This run uses the ASAP7 PDK with modified .lib files. The gates' delay, capacitance and power values were changed, so the results differ from those of the original ASAP7. The other PDK files (.lef, .gds, wire RC) are unchanged.

$ cat config.mk
export PLATFORM = asap7
export DESIGN_NAME = lane_serializer_flat
export DESIGN_NICKNAME = d
export VERILOG_FILES = /design/src/rtl/lane_serializer_if.sv /design/src/rtl/lane_serializer.sv /design/src/flat_wrapper.sv
export SDC_FILE = /design/constraint.sdc
export NUM_CORES = 1
export LEC_CHECK = 0
export BUFFER_PORTS_ARGS = -buffer_cell BUFx2_ASAP7_75t_R
export CAP_MARGIN = 40
export CELL_PAD_IN_SITES_DETAIL_PLACEMENT = 1
export CELL_PAD_IN_SITES_GLOBAL_PLACEMENT = 1
export CORE_UTILIZATION = 47
export CORNER = TC
export DETAILED_ROUTE_END_ITERATION = 10
export PLACE_DENSITY = 0.93
export SETUP_SLACK_MARGIN = 40.0
export SLEW_MARGIN = 20
export SYNTH_ARGS = -nofsm -noshare
export SYNTH_HDL_FRONTEND = slang
export SYNTH_SLANG_ARGS = --single-unit
export TC_NLDM_LIB_FILES = /design/modified/asap7sc7p5t_AO_RVT_TT_nldm_211120.lib /design/modified/asap7sc7p5t_INVBUF_RVT_TT_nldm_220122.lib /design/modified/asap7sc7p5t_OA_RVT_TT_nldm_211120.lib /design/modified/asap7sc7p5t_SIMPLE_RVT_TT_nldm_211120.lib /design/modified/asap7sc7p5t_SEQ_RVT_TT_nldm_220123.lib
export TNS_END_PERCENT = 10
$ cat constraint.sdc
# times in ps, capacitances in fF
create_clock -name clk -period 485 [get_ports clk]
set_clock_uncertainty 5 [all_clocks]
set_input_delay 97 -clock clk [delete_from_list [all_inputs] [get_ports clk]]
set_output_delay 97 -clock clk [all_outputs]
set_load 5 [all_outputs]
$ cat src/rtl/lane_serializer_if.sv
// Word-in / lane-out stream bundle for lane_serializer; master drives words and out_ready, slave is the serializer.
interface lane_serializer_if #(
   parameter int DATA_W = 32,
   parameter int LANE_W = 8
);
   localparam int LANES = DATA_W / LANE_W;
   localparam int IDX_W = $clog2(LANES);
   localparam int CNT_W = $clog2(LANES + 1);

   logic              in_valid;
   logic              in_ready;
   logic [DATA_W-1:0] in_data;
   logic              in_msb_first;
   logic [CNT_W-1:0]  in_len;

   logic              out_valid;
   logic              out_ready;
   logic [LANE_W-1:0] out_data;
   logic [IDX_W-1:0]  out_idx;
   logic              out_last;

   modport master (
      output in_valid, in_data, in_msb_first, in_len, out_ready,
      input  in_ready, out_valid, out_data, out_idx, out_last
   );

   modport slave (
      input  in_valid, in_data, in_msb_first, in_len, out_ready,
      output in_ready, out_valid, out_data, out_idx, out_last
   );
endinterface

$ cat src/rtl/lane_serializer.sv
// Splits one DATA_W word into LANE_W lanes (MSB- or LSB-first, optional partial count); first lane 1 cycle after accept.
// Lanes hold stable while out_ready is low; a new word may load on the last-lane transfer for gap-free output.
module lane_serializer #(
   parameter int DATA_W = 32,
   parameter int LANE_W = 8
) (
   input  logic             clk,
   input  logic             reset,
   lane_serializer_if.slave bus,
   output logic [15:0]      word_cnt
);
   localparam int LANES = DATA_W / LANE_W;
   localparam int IDX_W = $clog2(LANES);
   localparam int CNT_W = $clog2(LANES + 1);

   typedef enum logic [0:0] {IDLE, SEND} state_t;

   typedef struct packed {
      logic [DATA_W-1:0] word;
      logic              msb_first;
      logic [IDX_W-1:0]  last_idx;
   } hold_t;

   state_t            state_q, state_d;
   hold_t             hold_q, hold_d;
   logic [IDX_W-1:0]  idx_q, idx_d;
   logic              out_valid_q, out_valid_d;
   logic [LANE_W-1:0] out_data_q, out_data_d;
   logic              out_last_q, out_last_d;
   logic [15:0]       word_cnt_q, word_cnt_d;

   logic              in_ready;
   logic              xfer;
   logic              accept;
   logic [CNT_W-1:0]  len_eff;
   logic [IDX_W-1:0]  first_idx;
   logic [IDX_W-1:0]  last_idx;
   logic [IDX_W-1:0]  step_idx;

   function automatic logic [LANE_W-1:0] lane_of(input logic [DATA_W-1:0] w,
                                                 input logic [IDX_W-1:0]  i);
      return w[int'(i)*LANE_W +: LANE_W];
   endfunction

   // Incoming word decode: clamp the lane count and find the first/last lane index.
   always_comb begin
      len_eff = bus.in_len;
      if (bus.in_len == '0 || bus.in_len > CNT_W'(LANES)) begin
         len_eff = CNT_W'(LANES);
      end
      first_idx = bus.in_msb_first ? IDX_W'(LANES - 1) : '0;
      last_idx  = bus.in_msb_first ? IDX_W'(LANES - int'(len_eff))
                                   : IDX_W'(int'(len_eff) - 1);
   end

   always_comb begin
      state_d     = state_q;
      hold_d      = hold_q;
      idx_d       = idx_q;
      out_valid_d = out_valid_q;
      out_data_d  = out_data_q;
      out_last_d  = out_last_q;
      word_cnt_d  = word_cnt_q;
      in_ready    = 1'b0;
      xfer        = out_valid_q && bus.out_ready;
      step_idx    = hold_q.msb_first ? idx_q - IDX_W'(1) : idx_q + IDX_W'(1);

      // In SEND the only opening for a new word is the cycle its predecessor's last lane leaves.
      case (state_q)
         IDLE:    in_ready = !reset;
         SEND:    in_ready = !reset && xfer && out_last_q;
         default: in_ready = 1'b0;
      endcase
      accept = bus.in_valid && in_ready;

      if (xfer) begin
         if (out_last_q) begin
            out_valid_d = 1'b0;
            word_cnt_d  = word_cnt_q + 16'd1;
            state_d     = IDLE;
         end else begin
            idx_d      = step_idx;
            out_data_d = lane_of(hold_q.word, step_idx);
            out_last_d = (step_idx == hold_q.last_idx);
         end
      end

      if (accept) begin
         hold_d      = '{word: bus.in_data, msb_first: bus.in_msb_first, last_idx: last_idx};
         idx_d       = first_idx;
         out_valid_d = 1'b1;
         out_data_d  = lane_of(bus.in_data, first_idx);
         out_last_d  = (len_eff == CNT_W'(1));
         state_d     = SEND;
      end
   end

   always_ff @(posedge clk) begin
      if (reset) begin
         state_q     <= IDLE;
         hold_q      <= '0;
         idx_q       <= '0;
         out_valid_q <= 1'b0;
         out_data_q  <= '0;
         out_last_q  <= 1'b0;
         word_cnt_q  <= '0;
      end else begin
         state_q     <= state_d;
         hold_q      <= hold_d;
         idx_q       <= idx_d;
         out_valid_q <= out_valid_d;
         out_data_q  <= out_data_d;
         out_last_q  <= out_last_d;
         word_cnt_q  <= word_cnt_d;
      end
   end

   assign bus.in_ready  = in_ready;
   assign bus.out_valid = out_valid_q;
   assign bus.out_data  = out_data_q;
   assign bus.out_idx   = idx_q;
   assign bus.out_last  = out_last_q;
   assign word_cnt      = word_cnt_q;
endmodule

$ cat src/flat_wrapper.sv
// flat-port wrapper written by rule: the top's interface ports become plain ports
module lane_serializer_flat 
#(
   parameter int DATA_W = 32,
   parameter int LANE_W = 8
)
  (clk, reset, word_cnt, bus_in_valid, bus_in_data, bus_in_msb_first, bus_in_len, bus_out_ready, bus_in_ready, bus_out_valid, bus_out_data, bus_out_idx, bus_out_last);
  lane_serializer_if #(.DATA_W(DATA_W), .LANE_W(LANE_W)) bus_i ();
  input  logic clk;
  input  logic reset;
  output logic [15:0] word_cnt;
  input wire logic [$bits(bus_i.in_valid)-1:0] bus_in_valid;
  input wire logic [$bits(bus_i.in_data)-1:0] bus_in_data;
  input wire logic [$bits(bus_i.in_msb_first)-1:0] bus_in_msb_first;
  input wire logic [$bits(bus_i.in_len)-1:0] bus_in_len;
  input wire logic [$bits(bus_i.out_ready)-1:0] bus_out_ready;
  output wire logic [$bits(bus_i.in_ready)-1:0] bus_in_ready;
  output wire logic [$bits(bus_i.out_valid)-1:0] bus_out_valid;
  output wire logic [$bits(bus_i.out_data)-1:0] bus_out_data;
  output wire logic [$bits(bus_i.out_idx)-1:0] bus_out_idx;
  output wire logic [$bits(bus_i.out_last)-1:0] bus_out_last;
  assign bus_i.in_valid = bus_in_valid;
  assign bus_i.in_data = bus_in_data;
  assign bus_i.in_msb_first = bus_in_msb_first;
  assign bus_i.in_len = bus_in_len;
  assign bus_i.out_ready = bus_out_ready;
  assign bus_in_ready = bus_i.in_ready;
  assign bus_out_valid = bus_i.out_valid;
  assign bus_out_data = bus_i.out_data;
  assign bus_out_idx = bus_i.out_idx;
  assign bus_out_last = bus_i.out_last;
  lane_serializer #(.DATA_W(DATA_W), .LANE_W(LANE_W)) u_core (.clk(clk), .reset(reset), .bus(bus_i), .word_cnt(word_cnt));
endmodule
$ cat asap7_excerpts/config.mk
# From asap7/config.mk (excerpt)
# The design's config.mk overrides what is set with ?=.
export DONT_USE_CELLS          = *x1p*_ASAP7* *xp*_ASAP7*
export DONT_USE_CELLS          += SDF* ICG*
export MIN_ROUTING_LAYER       ?= M2
export MIN_CLK_ROUTING_LAYER   ?= M4
export MAX_ROUTING_LAYER       ?= M7
$ cat asap7_excerpts/tech.lef
# From asap7/lef/asap7_tech_1x_201209.lef (excerpt)
LAYER M2
  TYPE ROUTING ;
  DIRECTION HORIZONTAL ;
  WIDTH 0.018 ;
  PITCH 0.045 0.036 ;
END M2
LAYER M3
  TYPE ROUTING ;
  DIRECTION VERTICAL ;
  PITCH 0.036 ;
  WIDTH 0.018 ;
END M3
LAYER M4
  TYPE ROUTING ;
  DIRECTION HORIZONTAL ;
  PITCH 0.048 ;
  WIDTH 0.024 ;
END M4
LAYER M5
  TYPE ROUTING ;
  DIRECTION VERTICAL ;
  PITCH 0.048 ;
  WIDTH 0.024 ;
END M5
LAYER M6
  TYPE ROUTING ;
  DIRECTION HORIZONTAL ;
  PITCH 0.064 ;
  WIDTH 0.032 ;
END M6
LAYER M7
  TYPE ROUTING ;
  DIRECTION VERTICAL ;
  PITCH 0.064 ;
  WIDTH 0.032 ;
  TYPE ROUTING ;
  DIRECTION VERTICAL ;
END M7
# From asap7/lef/asap7sc7p5t_28_R_1x_220121a.lef (excerpt)
SITE asap7sc7p5t
  CLASS CORE ;
  SIZE 0.054 BY 0.270 ;
END asap7sc7p5t
$ cat asap7_excerpts/setRC.tcl
# From asap7/setRC.tcl (excerpt)
# kohm/um and fF/um, for estimates until the routed wires are extracted.
set_layer_rc -layer M2 -resistance 4.62311E-02 -capacitance 1.84542E-01
set_layer_rc -layer M3 -resistance 3.63251E-02 -capacitance 1.53955E-01
set_layer_rc -layer M4 -resistance 2.03083E-02 -capacitance 1.89434E-01
set_layer_rc -layer M5 -resistance 1.93005E-02 -capacitance 1.71593E-01
set_layer_rc -layer M6 -resistance 1.18619E-02 -capacitance 1.76146E-01
set_layer_rc -layer M7 -resistance 1.25311E-02 -capacitance 1.47030E-01
set_wire_rc -signal -resistance 3.23151E-02 -capacitance 1.73323E-01
set_wire_rc -clock -resistance 5.13971E-02 -capacitance 1.44549E-01
$ cat asap7_excerpts/modified/cells.lib
/* modified .lib (not the original values) */
/* An excerpt, not the whole library; the values are the modified ones that the flow read. It holds,
   for a selection of cell families, the type with the most instances after synthesis of run 1. Some
   cells of the worst setup path after synthesis of run 1 are included. Some of that path's arcs
   have their delay table, with only the index points near the path's slews and loads. The other
   tables are samples, cut to their first index points. Units and nominal conditions, the same in
   each file, are given once. Other cells, attributes and tables are omitted. */
/* /design/modified/asap7sc7p5t_AO_RVT_TT_nldm_211120.lib (modified) */
library (asap7sc7p5t_AO_RVT_TT_nldm_211120) {
  delay_model : table_lookup;
  capacitive_load_unit (1,ff);
  leakage_power_unit : "1pW";
  time_unit : "1ps";
  voltage_unit : "1V";
  nom_voltage : 0.7;
  lu_table_template (delay_template_7x7_x1) {
    variable_1 : input_net_transition;
    variable_2 : total_output_net_capacitance;
  }
  cell (AO21x1_ASAP7_75t_R) {
    area : 0.08748;
    leakage_power () {
      value : 66.7332;
    }
    pin (Y) {
      direction : output;
      function : "(A1 * A2) + (B)";
      max_capacitance : 46.08;
      timing () {
        related_pin : "A1";
        timing_sense : positive_unate;
        timing_type : combinational;
        cell_rise (delay_template_7x7_x1) {
          index_1 ("5, 10");
          index_2 ("0.72, 1.44");
          values ( \
            "11.2751, 13.4881", \
            "12.0243, 14.2362" \
          );
        }
      }
    }
    pin (A1) {
      direction : input;
      capacitance : 0.422579;
    }
    pin (A2) {
      direction : input;
      capacitance : 0.433215;
    }
    pin (B) {
      direction : input;
      capacitance : 0.43376;
    }
  }
}
/* /design/modified/asap7sc7p5t_INVBUF_RVT_TT_nldm_220122.lib (modified) */
library (asap7sc7p5t_INVBUF_RVT_TT_nldm_211120) {
  lu_table_template (delay_template_7x7_x1) {
    variable_1 : input_net_transition;
    variable_2 : total_output_net_capacitance;
  }
  power_lut_template (power_template_7x7_x1) {
    variable_1 : input_transition_time;
    variable_2 : total_output_net_capacitance;
  }
  cell (BUFx2_ASAP7_75t_R) {
    area : 0.0729;
    leakage_power () {
      value : 99.591;
    }
    pin (Y) {
      direction : output;
      function : "A";
      max_capacitance : 92.16;
      timing () {
        related_pin : "A";
        timing_sense : positive_unate;
        timing_type : combinational;
        cell_rise (delay_template_7x7_x1) {
          index_1 ("5, 10, 20, 40");
          index_2 ("2.88, 5.76, 11.52");
          values ( \
            "10.6572, 13.8016, 19.8213", \
            "11.5561, 14.7581, 20.742", \
            "13.2678, 16.3983, 22.3807", \
            "16.1408, 19.3039, 25.312" \
          );
        }
      }
      internal_power () {
        related_pin : "A";
        rise_power (power_template_7x7_x1) {
          index_1 ("5, 10, 20");
          index_2 ("1.44, 2.88, 5.76");
          values ( \
            "0.218979, 0.229451, 0.238907", \
            "0.214386, 0.223989, 0.234698", \
            "0.204827, 0.210957, 0.217833" \
          );
        }
      }
    }
    pin (A) {
      direction : input;
      capacitance : 0.400709;
    }
  }
  cell (INVx1_ASAP7_75t_R) {
    area : 0.04374;
    leakage_power () {
      value : 38.3691;
    }
    pin (Y) {
      direction : output;
      function : "!A";
      max_capacitance : 46.08;
      timing () {
        related_pin : "A";
        timing_sense : negative_unate;
        timing_type : combinational;
        cell_rise (delay_template_7x7_x1) {
          index_1 ("5, 10");
          index_2 ("0.72, 1.44");
          values ( \
            "3.93708, 5.60951", \
            "4.95864, 6.62106" \
          );
        }
      }
    }
    pin (A) {
      direction : input;
      capacitance : 0.570334;
    }
  }
}
/* /design/modified/asap7sc7p5t_OA_RVT_TT_nldm_211120.lib (modified) */
library (asap7sc7p5t_OA_RVT_TT_nldm_211120) {
  lu_table_template (delay_template_7x7_x1) {
    variable_1 : input_net_transition;
    variable_2 : total_output_net_capacitance;
  }
  power_lut_template (power_template_7x7_x1) {
    variable_1 : input_transition_time;
    variable_2 : total_output_net_capacitance;
  }
  cell (OA21x2_ASAP7_75t_R) {
    area : 0.10206;
    leakage_power () {
      value : 120.919;
    }
    pin (Y) {
      direction : output;
      function : "(A1 * B) + (A2 * B)";
      max_capacitance : 92.16;
      timing () {
        related_pin : "A1";
        timing_sense : positive_unate;
        timing_type : combinational;
        cell_rise (delay_template_7x7_x1) {
          index_1 ("5, 10, 20");
          index_2 ("1.44, 2.88, 5.76");
          values ( \
            "12.8313, 15.0747, 18.9686", \
            "13.7565, 15.9984, 19.8875", \
            "15.7702, 17.9781, 21.874" \
          );
        }
      }
      internal_power () {
        related_pin : "B";
        when : "(!A1 * A2)";
        rise_power (power_template_7x7_x1) {
          index_1 ("5, 10");
          index_2 ("1.44, 2.88, 5.76");
          values ( \
            "0.18193, 0.190722, 0.199641", \
            "0.178051, 0.186578, 0.195726" \
          );
        }
      }
    }
    pin (A1) {
      direction : input;
      capacitance : 0.538043;
    }
    pin (A2) {
      direction : input;
      capacitance : 0.567344;
    }
    pin (B) {
      direction : input;
      capacitance : 0.555474;
    }
  }
}
/* /design/modified/asap7sc7p5t_SIMPLE_RVT_TT_nldm_211120.lib (modified) */
library (asap7sc7p5t_SIMPLE_RVT_TT_nldm_211120) {
  lu_table_template (delay_template_7x7_x1) {
    variable_1 : input_net_transition;
    variable_2 : total_output_net_capacitance;
  }
  cell (AND2x2_ASAP7_75t_R) {
    area : 0.08748;
    leakage_power () {
      value : 98.8588;
    }
    pin (Y) {
      direction : output;
      function : "(A * B)";
      max_capacitance : 92.16;
      timing () {
        related_pin : "A";
        timing_sense : positive_unate;
        timing_type : combinational;
        cell_rise (delay_template_7x7_x1) {
          index_1 ("5, 10, 20");
          index_2 ("1.44, 2.88");
          values ( \
            "11.1843, 13.2467", \
            "11.8815, 13.9376", \
            "13.2102, 15.2628" \
          );
        }
      }
    }
    pin (A) {
      direction : input;
      capacitance : 0.396327;
    }
    pin (B) {
      direction : input;
      capacitance : 0.431584;
    }
  }
  cell (NAND2x1_ASAP7_75t_R) {
    area : 0.08748;
    leakage_power () {
      value : 47.4425;
    }
    pin (Y) {
      direction : output;
      function : "(!A) + (!B)";
      max_capacitance : 46.08;
      timing () {
        related_pin : "A";
        timing_sense : negative_unate;
        timing_type : combinational;
        cell_rise (delay_template_7x7_x1) {
          index_1 ("5, 10, 20");
          index_2 ("0.72, 1.44, 2.88");
          values ( \
            "6.22626, 8.00478, 11.4737", \
            "7.2555, 9.0924, 12.5497", \
            "9.45042, 11.2527, 14.7529" \
          );
        }
      }
    }
    pin (A) {
      direction : input;
      capacitance : 0.752539;
    }
    pin (B) {
      direction : input;
      capacitance : 0.752652;
    }
  }
  cell (NOR2x1_ASAP7_75t_R) {
    area : 0.08748;
    pin (Y) {
      direction : output;
      function : "(!A * !B)";
      max_capacitance : 46.08;
      timing () {
        related_pin : "A";
        timing_sense : negative_unate;
        timing_type : combinational;
        cell_fall (delay_template_7x7_x1) {
          index_1 ("10, 20, 40, 80");
          index_2 ("2.88, 5.76, 11.52");
          values ( \
            "12.4005, 19.0695, 32.1584", \
            "14.908, 21.4645, 34.5374", \
            "19.6455, 26.4492, 39.7467", \
            "26.4589, 35.5831, 49.9014" \
          );
        }
      }
    }
    pin (A) {
      direction : input;
      capacitance : 0.741006;
    }
    pin (B) {
      direction : input;
      capacitance : 0.752713;
    }
  }
  cell (NOR3x1_ASAP7_75t_R) {
    area : 0.16038;
    leakage_power () {
      value : 64.6433;
    }
    pin (Y) {
      direction : output;
      function : "(!A * !B * !C)";
      max_capacitance : 46.08;
    }
    pin (A) {
      direction : input;
      capacitance : 0.973722;
    }
    pin (B) {
      direction : input;
      capacitance : 0.945875;
    }
    pin (C) {
      direction : input;
      capacitance : 0.914048;
    }
  }
  cell (OR3x1_ASAP7_75t_R) {
    area : 0.08748;
    leakage_power () {
      value : 37.5389;
    }
    pin (Y) {
      direction : output;
      function : "(A) + (B) + (C)";
      max_capacitance : 46.08;
      timing () {
        related_pin : "A";
        timing_sense : positive_unate;
        timing_type : combinational;
        cell_rise (delay_template_7x7_x1) {
          index_1 ("5, 10");
          index_2 ("0.72, 1.44, 2.88");
          values ( \
            "10.1116, 12.4374, 16.8573", \
            "11.3851, 13.7065, 18.1334" \
          );
        }
      }
    }
    pin (A) {
      direction : input;
      capacitance : 0.556018;
    }
    pin (B) {
      direction : input;
      capacitance : 0.519878;
    }
    pin (C) {
      direction : input;
      capacitance : 0.520147;
    }
  }
  cell (XNOR2x2_ASAP7_75t_R) {
    area : 0.16038;
    leakage_power () {
      value : 167.941;
    }
    pin (Y) {
      direction : output;
      function : "(A * B) + (!A * !B)";
      max_capacitance : 92.16;
      timing () {
        related_pin : "A";
        timing_sense : positive_unate;
        timing_type : combinational;
        when : "B";
        cell_rise (delay_template_7x7_x1) {
          index_1 ("5, 10, 20");
          index_2 ("1.44, 2.88, 5.76");
          values ( \
            "12.5127, 14.6244, 18.2508", \
            "13.1724, 15.2839, 18.911", \
            "14.457, 16.5614, 20.1751" \
          );
        }
      }
    }
    pin (A) {
      direction : input;
      capacitance : 0.700312;
    }
    pin (B) {
      direction : input;
      capacitance : 0.677051;
    }
  }
}
/* /design/modified/asap7sc7p5t_SEQ_RVT_TT_nldm_220123.lib (modified) */
library (asap7sc7p5t_SEQ_RVT_TT_nldm_220123) {
  lu_table_template (delay_template_7x7) {
    variable_1 : input_net_transition;
    variable_2 : total_output_net_capacitance;
  }
  power_lut_template (passive_power_template_7x1) {
    variable_1 : input_transition_time;
  }
  cell (DFFHQNx1_ASAP7_75t_R) {
    area : 0.2916;
    leakage_power () {
      value : 147.032;
    }
    pin (QN) {
      direction : output;
      function : "IQN";
      max_capacitance : 46.08;
      timing () {
        related_pin : "CLK";
        timing_sense : non_unate;
        timing_type : rising_edge;
        cell_rise (delay_template_7x7) {
          index_1 ("5, 10");
          index_2 ("0.72, 1.44, 2.88");
          values ( \
            "26.7248, 29.5023, 34.0261", \
            "27.7084, 30.4891, 35.0138" \
          );
        }
      }
    }
    pin (CLK) {
      direction : input;
      capacitance : 0.474736;
      internal_power () {
        when : "(!D * !QN)";
        fall_power (passive_power_template_7x1) {
          index_1 ("5, 10");
          values ( \
            "0.826325, 0.821383" \
          );
        }
      }
    }
    pin (D) {
      direction : input;
      capacitance : 0.558822;
    }
    ff (IQN,IQNN) {
      clocked_on : "CLK";
      next_state : "!D";
    }
  }
}
(results with the modified .lib)
Cells and area after synthesis of run 1, for the excerpt's cell types --
Cells by type:
- DFFHQNx1 | number 63, total area 18.371 µm²
- INVx1 | number 44, total area 1.925 µm²
- OA21x2 | number 34, total area 3.470 µm²
- BUFx2 | number 29, total area 2.114 µm²
- AND2x2 | number 24, total area 2.100 µm²
- AO21x1 | number 24, total area 2.100 µm²
- NAND2x1 | number 22, total area 1.925 µm²
- OR3x1 | number 13, total area 1.137 µm²
- XNOR2x2 | number 12, total area 1.925 µm²
- NOR3x1 | number 1, total area 0.160 µm²
- NOR2x1 | number 1, total area 0.087 µm²
- other types (15) | number 94, total area 10.600 µm²
- all cells | number 361, total area 45.912 µm²

Worst setup path after synthesis of run 1, arc by arc --
Ideal clock, no wire load.
Launch: path type input -> output, arrival at the input port 97.0 ps
Arcs:
- BUFx2 | pins A -> Y, edges rise -> rise, slew at the input 0.0 ps, fanout 5, load 2.90 fF, arc delay 9.8 ps
- BUFx2 | pins A -> Y, edges rise -> rise, slew at the input 8.7 ps, fanout 10, load 8.87 fF, arc delay 17.8 ps
- BUFx2 | pins A -> Y, edges rise -> rise, slew at the input 22.0 ps, fanout 10, load 8.65 fF, arc delay 19.7 ps
- NOR2x1 | pins A -> Y, edges rise -> fall, slew at the input 21.6 ps, fanout 1, load 5.00 fF, arc delay 20.1 ps
At the end point: arrival 164.3 ps, required time 383.0 ps, slack 218.7 ps

(results with the modified .lib)
==> flow_summary.ini, run 1 <==
[synthesis]
synth_cell_type_count = 26
ys_seq_area_share_pct = 40.0
yosys.area.top_type = DFFHQNx1
synth_seq_cells = 63
avgSynthCellArea_sq_um = 0.127
ys.warnings.count = 1
syn-num-nets = 401
netlist_instances = 361
netlist.area_leader.share_pct = 40.0
synthTopCellsByArea = DFFHQNx1 (40%), OA21x2 (7.6%), OAI21x1 (6.6%)
netlist_area_sq_um = 45.9

[routing]
vias = 3217
final_antenna_net_count = 0
finalWirelength_um = 870
first_pass_iters = 2
drc = 0
viasPerCell = 6.62
first_iter_violations = 67
wire_per_inst_um = 1.79

[floorplan]
die_h_um = 11.9
fp.coreArea_sq_um = 95.5
die_x_um = 11.9
start_util_pct = 48.1
die_area_sq_um = 141
ios = 69
rows = 36

[placement]
gp_congestion = 0.548
post-place-ws_ps = 190
dp_hpwl_um = 674
port_buffers = 68

[grt]
grt_pass1_vias = 3100
grt.total_usage_pct = 7.84
overflow = 0
grt_pass1_wl_mm = 1.39
grt_max_degree = 47

[clock_network]
cts_hold_buf = 0
post_cts_resized = 0
cts_setup_buffers = 0
cts_buffers = 9
cts.clk_slew.worst_paths_ps = 17
htreeDepth = 3
root_buffer = BUFx2
cts_sinks = 63
clockBufferDepth = 2
clock_latency_ps = 30
tritoncts = done

[critical_path]
critPathLaunchType = input pin
worst-path-max-fanout = 46
worstPathRequired_ps = 501
crit_arrival_ps = 287
critPathCaptureType = register
worst-setup-path-type = input pin to register

[cells_and_area]
nNetsFinal = 450
drive_gt1_share_pct = 41.5
syn_to_final_growth_pct = 13.2
fin_util_pct = 54.4
antenna_cells = 0

[power]
swShare_pct = 22.3
p_seq_share_pct = 58.6
cellPowerDensity_nw_per_um2 = 8280
comb_power_share_pct = 18.6
power_leakage_uw = 0.0296
power.switching_uw = 96.1
clkPwrFrac_pct = 22.7
peakVddDrop_mv = 2.51
p_int_uw = 334

[timing]
maxSlewViolCount = 0
fin_ws_ps = 214
rsz0062_at_grt = no
worst_pin_slew_ps = 124
slew-limit-headroom_pct = 61.2
setup_viol_count_final = 0
final.setup.tns_ps = 0
finalHoldViolCount = 0
fin_crit_sh_pct = 55.9
fmax_ghz = 3.69
period_minus_slack_ps = 271

[flow_run]
max-cap-violations = 0

[outcome]
outcome = finished, final reports clean

[min_path]
hp-class = register to register
-- metal layers --
metal  vias to the layer above  wire length (um)  track usage (%)
M3                         167               398             14.9
M2                        1689               337             17.2
M6                           0                 0                0
M7                           -                 0                0
M5                           0                45             3.08
M4                          47                87             3.35
M1                        1314                 -                -
-- worst max-delay path, cell delays in order --
cell    delay (ps)
BUFx2           35
OR3x1           69
BUFx3           46
OA21x2          22
-- state kept, by name (all words and copies together) (netlist names) --
name	flops
u_core.bus.out_idx	2
u_core.bus.out_data	8
u_core.hold_q	35
u_core.state_q	1
u_core.word_cnt	16
u_core.bus.out_last	1
-- power groups by stage --
| stage | Sequential, uW | Combinational (uW) | Clock [uW] |
|---|---|---|---|
| final | 253 | 80.2 | 97.9 |
| after global routing | 253 | 84.2 | 103 |
| after CTS | 253 | 80.6 | 98.9 |
| after detailed placement | 260 | 80.5 | 0 |
| after global placement | 259 | 79.4 | 0 |
| after floorplan | 258 | 70.1 | 0 |
-- worst paths after layout --
path | startpoint | endpoint | slack, ps | cells past startpoint
max reg2reg | u_core.state_q | u_core.hold_q[11] | 266 | 5
min | u_core.hold_q[28] | u_core.hold_q[28] | 31 | 2
max | reset | u_core.hold_q[11] | 214 | 4
min reg2reg | u_core.hold_q[28] | u_core.hold_q[28] | 31 | 2
-- kinds of logic after synthesis --
logic type	count (synthesis)	synth area share (%)
simple gates	97	19.4
compound gates	113	26.7
xor+xnor	13	4.54
flops	63	40.0
buf+inv	75	9.30
-- area by class of cell --
class	count	area, sq um
fillers	704	43.5
multi-input cells	223	23.3
flip-flops and latches	63	18.4
repair buffers	69	5.04
well taps	72	2.10
inverters	44	1.92
clock buffers	11	0.977
clock inverters	4	0.306
-- placed cells by master, fill, tap and decap left out, types with 2 or more instances in the layout --
cell type,instances
OR4x1,6
INVx3,3
OAI21x1,26
NAND2x1,22
AO21x1,24
AND3x1,10
BUFx2,77
DFFHQNx1,63
AND2x2,24
AOI21x1,10
OR5x1,3
OA21x2,34
AND3x2,2
OR2x2,5
AO221x1,7
OR3x1,13
AND4x1,10
INVx1,44
XNOR2x2,12
OA211x2,10
-- synth_stat cells, drive strengths merged --
library cell / count
DFFHQN: 63
INV: 44
OA21: 34
BUF: 31
OAI21: 26
AND2: 24
AO21: 24
NAND2: 22
OR3: 13
AND3: 12
XNOR2: 12
AND4: 10
AOI21: 10
OA211: 10
AO221: 7
OR4: 6
OR2: 5
OR5: 3
AOI211: 1
AOI22: 1
NOR2: 1
NOR3: 1
XOR2: 1
-- per-stage QoR --
stage | area (sq um) | cells | total power, uW | hold slack [ps]
after floorplan | 45.9 | 361 | 328 | 30.1
after global placement | 50.7 | 471 | 339 | 31.3
after detailed placement | 50.7 | 471 | 340 | 31.7
after CTS | 52.0 | 486 | 432 | 31.6
after global routing | 52.0 | 486 | 440 | 32.1
final | 52.0 | 486 | 431 | 31.5
Note: power is estimated with default switching activity, not from simulation.
==> run 2, diff against run 1 <==
Settings changed: CORE_UTILIZATION 47 to 39, PLACE_DENSITY 0.93 to 0.83.
Clock period 485 ps to 240 ps, I/O delays scaled along.
(results with the modified .lib)
==> run 2 against run 1 <==
Critical path depth rose by 1. Sequential share of layout area shrank 1.6 points. Clock-buffer cell count increased by 4. Design area grew 4.8%. Worst setup slack lost 170 ps. Clock power grew to 4.6 times the previous value. First-iteration DRC count rose by 13%. Die area increased by 17%. Critical path type is now register to register.
==> flow_summary.ini, run 2 (synthesis results as in run 1) <==
[grt]
grt_pass1_vias = 3193
grt_use_m2_pct = 15.7
grt.total_usage_pct = 6.90
overflow = 0
gr-usage-m4_pct = 2.44
grt_max_degree = 47
grt_pass1_wl_mm = 1.46
grt_util_m3_pct = 12.7
top_usage_layer = M2

[critical_path]
regToRegSetupSlack_ps = 48
cp-endpoint = u_core.word_cnt[8]
crit_start = u_core.word_cnt[0]
critPathCaptureType = register
r2r-end = u_core.word_cnt[8]
critPathLaunchType = register
worstPathRequired_ps = 257
crit_arrival_ps = 209
worst-path-max-fanout = 13
worstReg2RegStart = u_core.word_cnt[0]
reg2reg_depth = 5
worst-setup-path-type = register to register

[timing]
maxSlewViolCount = 0
fmax_ghz = 5.22
fin_crit_sh_pct = 79.9
rsz0062_at_grt = no
finalHoldViolCount = 0
final.setup.tns_ps = 0
period_minus_slack_ps = 192
worst_pin_slew_ps = 75.3
setup_viol_count_final = 0
slew-limit-headroom_pct = 76.5

[routing]
finalWirelength_um = 909
first_pass_iters = 4
final_antenna_net_count = 0
drc = 0
wire_per_inst_um = 1.83
viasPerCell = 6.57
vias = 3274
first_iter_violations = 76

[clock_network]
cts_hold_buf = 0
htreeDepth = 3
cts_setup_buffers = 0
cts.clk_slew.worst_paths_ps = 12
cts_sinks = 63
cts_buffers = 9
clockBufferDepth = 2
post_cts_resized = 0
tritoncts = done
root_buffer = BUFx4
clock_latency_ps = 30

[power]
power_leakage_uw = 0.0325
comb_power_share_pct = 14.6
p_int_uw = 925
power_uw = 1130
power.switching_uw = 201
swShare_pct = 17.9
cellPowerDensity_nw_per_um2 = 20700
clkPwrFrac_pct = 39.8
peakVddDrop_mv = 9.24
p_seq_share_pct = 45.6

[cells_and_area]
drive_gt1_share_pct = 42.6
syn_to_final_growth_pct = 18.7
final_cell_mix = BUFx2 (68), DFFHQNx1 (63), INVx1 (44)
largest_register = u_core.hold_q
antenna_cells = 0
fin_util_pct = 47.9
largest_reg_flops = 35
stdcell_area_sq_um = 54.5
nNetsFinal = 455
mostFrequentLayoutCell = BUFx2

[min_path]
hold_depth = 2
hp-class = input pin to register

[floorplan]
die_h_um = 12.9
die_x_um = 12.9
rows = 39
fp.coreArea_sq_um = 114
die_area_sq_um = 165
start_util_pct = 40.4
ios = 69

[flow_run]
max-cap-violations = 0

[placement]
port_buffers = 68
gp_congestion = 0.535
place_area_sq_um = 51.4
dp_hpwl_um = 704

[outcome]
outcome = finished, final reports clean
[run 2: metal layers]
metal,wire [um],vias up
M7,0,-
M3,414,147
M2,383,1754
M5,45,0
M1,-,1325
M4,65,48
M6,0,0
[run 2: power groups by stage]
stage          Sequential (uW)  Combinational, uW  Clock (uW)
6_report                   514                165         449
5_1_grt                    515                173         461
4_1_cts                    514                166         451
3_5_place_dp               525                165           0
3_3_place_gp               524                164           0
2_1_floorplan              521                142           0
[run 2: critical path: stages (launching register included)]
cell	delay, ps
DFFHQNx1	37
OR3x1	23
OR5x2	58
OR5x1	39
NAND2x1	6
AND3x2	15
[run 2: area by class of cell]
type	instances	area (sq um)
clock buffers	15	2.99
clock inverters	1	0.102
fillers	757	59.2
inverters	44	1.92
multi-input cells	223	23.3
flip-flops and latches	63	18.4
well taps	78	2.27
repair buffers	74	5.54
[run 2: worst min path at each step]
stage	slack, ps	endpoint	startpoint
final	26	u_core.hold_q[15]	bus_in_data[12]
after global routing	24	u_core.hold_q[15]	bus_in_data[12]
after CTS	26	u_core.hold_q[12]	bus_in_data[9]
after detailed placement	32	u_core.hold_q[16]	u_core.hold_q[16]
after global placement	31	u_core.hold_q[31]	u_core.hold_q[31]
after floorplan	30	u_core.word_cnt[13]	u_core.word_cnt[13]
[run 2: metrics by stage]
stage / instances / hold WS [ps] / setup WS, ps
after floorplan: 361 / 30.1 / 61.0
after global placement: 482 / 31.2 / 41.3
after detailed placement: 482 / 31.7 / 39.2
after CTS: 498 / 25.6 / 43.8
after global routing: 498 / 24.4 / 43.1
final: 498 / 26.1 / 48.3
==> run 3, diff against run 2 <==
Settings changed: ABC_AREA set to 1, CORE_UTILIZATION 39 to 40, PLACE_DENSITY 0.83 to 0.84.
Clock period 240 ps to 150 ps, I/O delays scaled along.
(results with the modified .lib)
==> run 3 against run 2 <==
Via count is 27% higher. Worst hold slack got worse by 18 ps. Routed wire length increased by 43%. Non-clock buffer count is 46 higher. Synthesized cell count rose by 26%. Sequential power up 54%. Core utilization is 2.6 points higher. Highest routed layer unchanged.
==> flow_summary.ini, run 3 <==
[outcome]
outcome = finished, final reports clean

[grt]
grt_pass1_vias = 4042
grt.total_usage_pct = 8.54
overflow = 0
grt_max_degree = 50
grt_pass1_wl_mm = 1.98

[routing]
first_iter_violations = 33
finalWirelength_mm = 1.30
dr_wl_m4_um = 97
drc = 0
vias = 4144
drt-m2-wl_um = 503
viasPerCell = 6.55
wire_per_inst_um = 2.06
wl_m3_um = 641
final_antenna_net_count = 0
first_pass_iters = 3
top_layer = M5

[timing]
fin_crit_sh_pct = 93.1
final.setup.tns_ps = 0
fmax_ghz = 7.16
worst_pin_slew_ps = 71.1
setup_viol_count_final = 0
maxSlewViolCount = 0
slew-limit-headroom_pct = 77.8
rsz0062_at_grt = yes
period_minus_slack_ps = 140
finalHoldViolCount = 0

[critical_path]
critPathCaptureType = output pin
worstPathRequired_ps = 115
reg2reg_depth = 9
crit_start = u_core.state_q
cp-endpoint = bus_in_ready
r2r-end = u_core.bus.out_last
worst-setup-path-type = register to output pin
worstReg2RegStart = u_core.state_q
regToRegSetupSlack_ps = 13
worst-path-max-fanout = 2
crit_arrival_ps = 105
critPathLaunchType = register

[synthesis]
syn-num-nets = 495
synth_cell_type_count = 25
yosys.area.top_type = DFFHQNx1
ys_seq_area_share_pct = 33.8
avgSynthCellArea_sq_um = 0.119
synthFlopType = DFFHQNx1
synthTopCellsByArea = DFFHQNx1 (34%), NAND2x1 (8.9%), AO21x1 (6.9%)
async_flop_share_pct = 0
yosysMostFrequentCell = DFFHQNx1
ys.warnings.count = 1
netlist.area_leader.share_pct = 33.8
synth_seq_cells = 63
synth_top_cells_by_count = DFFHQNx1 (63), NAND2x1 (55), INVx1 (53), AO21x1 (43), BUFx2 (34)
netlist_area_sq_um = 54.3
netlist_instances = 455

[power]
cellPowerDensity_nw_per_um2 = 23200
power.switching_uw = 331
p_seq_share_pct = 51.3
swShare_pct = 21.4
peakVddDrop_mv = 7.29
clkPwrFrac_pct = 26.9
p_int_uw = 1210
power_leakage_uw = 0.0421
comb_power_share_pct = 21.8

[placement]
gp_congestion = 0.533
dp_hpwl_um = 839
place_area_sq_um = 59.8
port_buffers = 68

[clock_network]
tritoncts = done
htreeDepth = 3
root_buffer = BUFx4
clockBufferDepth = 2
cts_sinks = 63
cts_buffers = 9
clock_latency_ps = 30
cts_hold_buf = 0
cts.clk_slew.worst_paths_ps = 10

[cells_and_area]
syn_to_final_growth_pct = 22.5
antenna_cells = 0
largest_reg_flops = 35
largest_register = u_core.hold_q
final_cell_mix = BUFx2 (66), DFFHQNx1 (63), NAND2x1 (54)
stdcell_area_sq_um = 66.5
mostFrequentLayoutCell = BUFx2
nNetsFinal = 586
fin_util_pct = 50.5
drive_gt1_share_pct = 38.4

[flow_run]
max-cap-violations = 0

[floorplan]
ios = 69
rows = 42
die_x_um = 13.7
fp.coreArea_sq_um = 132
start_util_pct = 41.3
die_h_um = 13.7
die_area_sq_um = 186

[min_path]
hp-class = input pin to register
## run 3: cell count changes after synthesis, sizes merged, moves of 13 or more
cell	before	now
AOI21	10	32
AND3	12	25
NOR2	1	32
OA21	34	18
AO21	24	43
OR3	13	0
INV	44	59
NAND2	22	56
## run 3: worst min-delay path by stage
| stage | from | endpoint | slack [ps] | cells past startpoint |
|---|---|---|---|---|
| 2_1_floorplan | u_core.hold_q[6] | u_core.hold_q[6] | 22 | 1 |
| 3_3_place_gp | u_core.hold_q[6] | u_core.hold_q[6] | 23 | 1 |
| 3_5_place_dp | u_core.hold_q[9] | u_core.hold_q[9] | 23 | 1 |
| 4_1_cts | bus_in_data[10] | u_core.hold_q[13] | 7 | 2 |
| 5_1_grt | bus_in_data[12] | u_core.hold_q[15] | 6 | 2 |
| 6_report | bus_in_data[11] | u_core.hold_q[14] | 8 | 2 |
## run 3: timing repair
item,in CTS,in global routing
gates cloned,4,3
setup endpoints to repair,91,91
gates resized for setup,31,9
pin swaps,8,6
setup buffers,19,12
## run 3: per-stage QoR
step / worst slack (ps) / total power (uW) / instances / hold slack (ps)
3_3_place_gp: 15.6 / 1080 / 581 / 23.0
5_1_grt: 5.03 / 1580 / 633 / 6.21
3_5_place_dp: 13.0 / 1080 / 581 / 23.4
2_1_floorplan: 21.2 / 1040 / 455 / 22.3
6_report: 10.4 / 1550 / 633 / 7.90
4_1_cts: 10.6 / 1530 / 618 / 6.92
## run 3: cell families (layout without fill, tap and decap cells)
group	count (synthesis)	in the layout	synth area share [%]
compound gates	137	137	26.6
xor+xnor	9	9	2.66
buf+inv	101	195	11.5
flops	63	63	33.8
simple gates	145	145	25.4
## run 3: routing by layer
layer / track usage [%] / vias up
M2: 18.9 / 2257
M1: - / 1635
M4: 3.13 / 51
M3: 16.9 / 201
M7: 0 / -
M5: 2.67 / 0
M6: 0 / 0
## run 3: area by class of cell
| class | count | area [sq um] |
|---|---|---|
| multi-input cells | 291 | 29.8 |
| well taps | 84 | 2.45 |
| inverters | 59 | 2.80 |
| repair inverters | 2 | 0.146 |
| fillers | 935 | 65.1 |
| repair buffers | 120 | 11.3 |
| flip-flops and latches | 63 | 18.4 |
| clock inverters | 1 | 0.0729 |
| clock buffers | 13 | 1.56 |
## run 3: worst max-delay path: stages, from the launching register on
cell and delay (ps):
DFFHQNx1 28, BUFx3 11, INVx4 3, OA21x2 14, NOR2x2 7, BUFx6f 10
## run 3: power groups by stage
stage          combinational [uW]  sequential (uW)  clock (uW)
3_5_place_dp                  270              810           0
6_report                      337              793         416
2_1_floorplan                 232              808           0
3_3_place_gp                  267              810           0
4_1_cts                       315              793         419
5_1_grt                       351              794         434
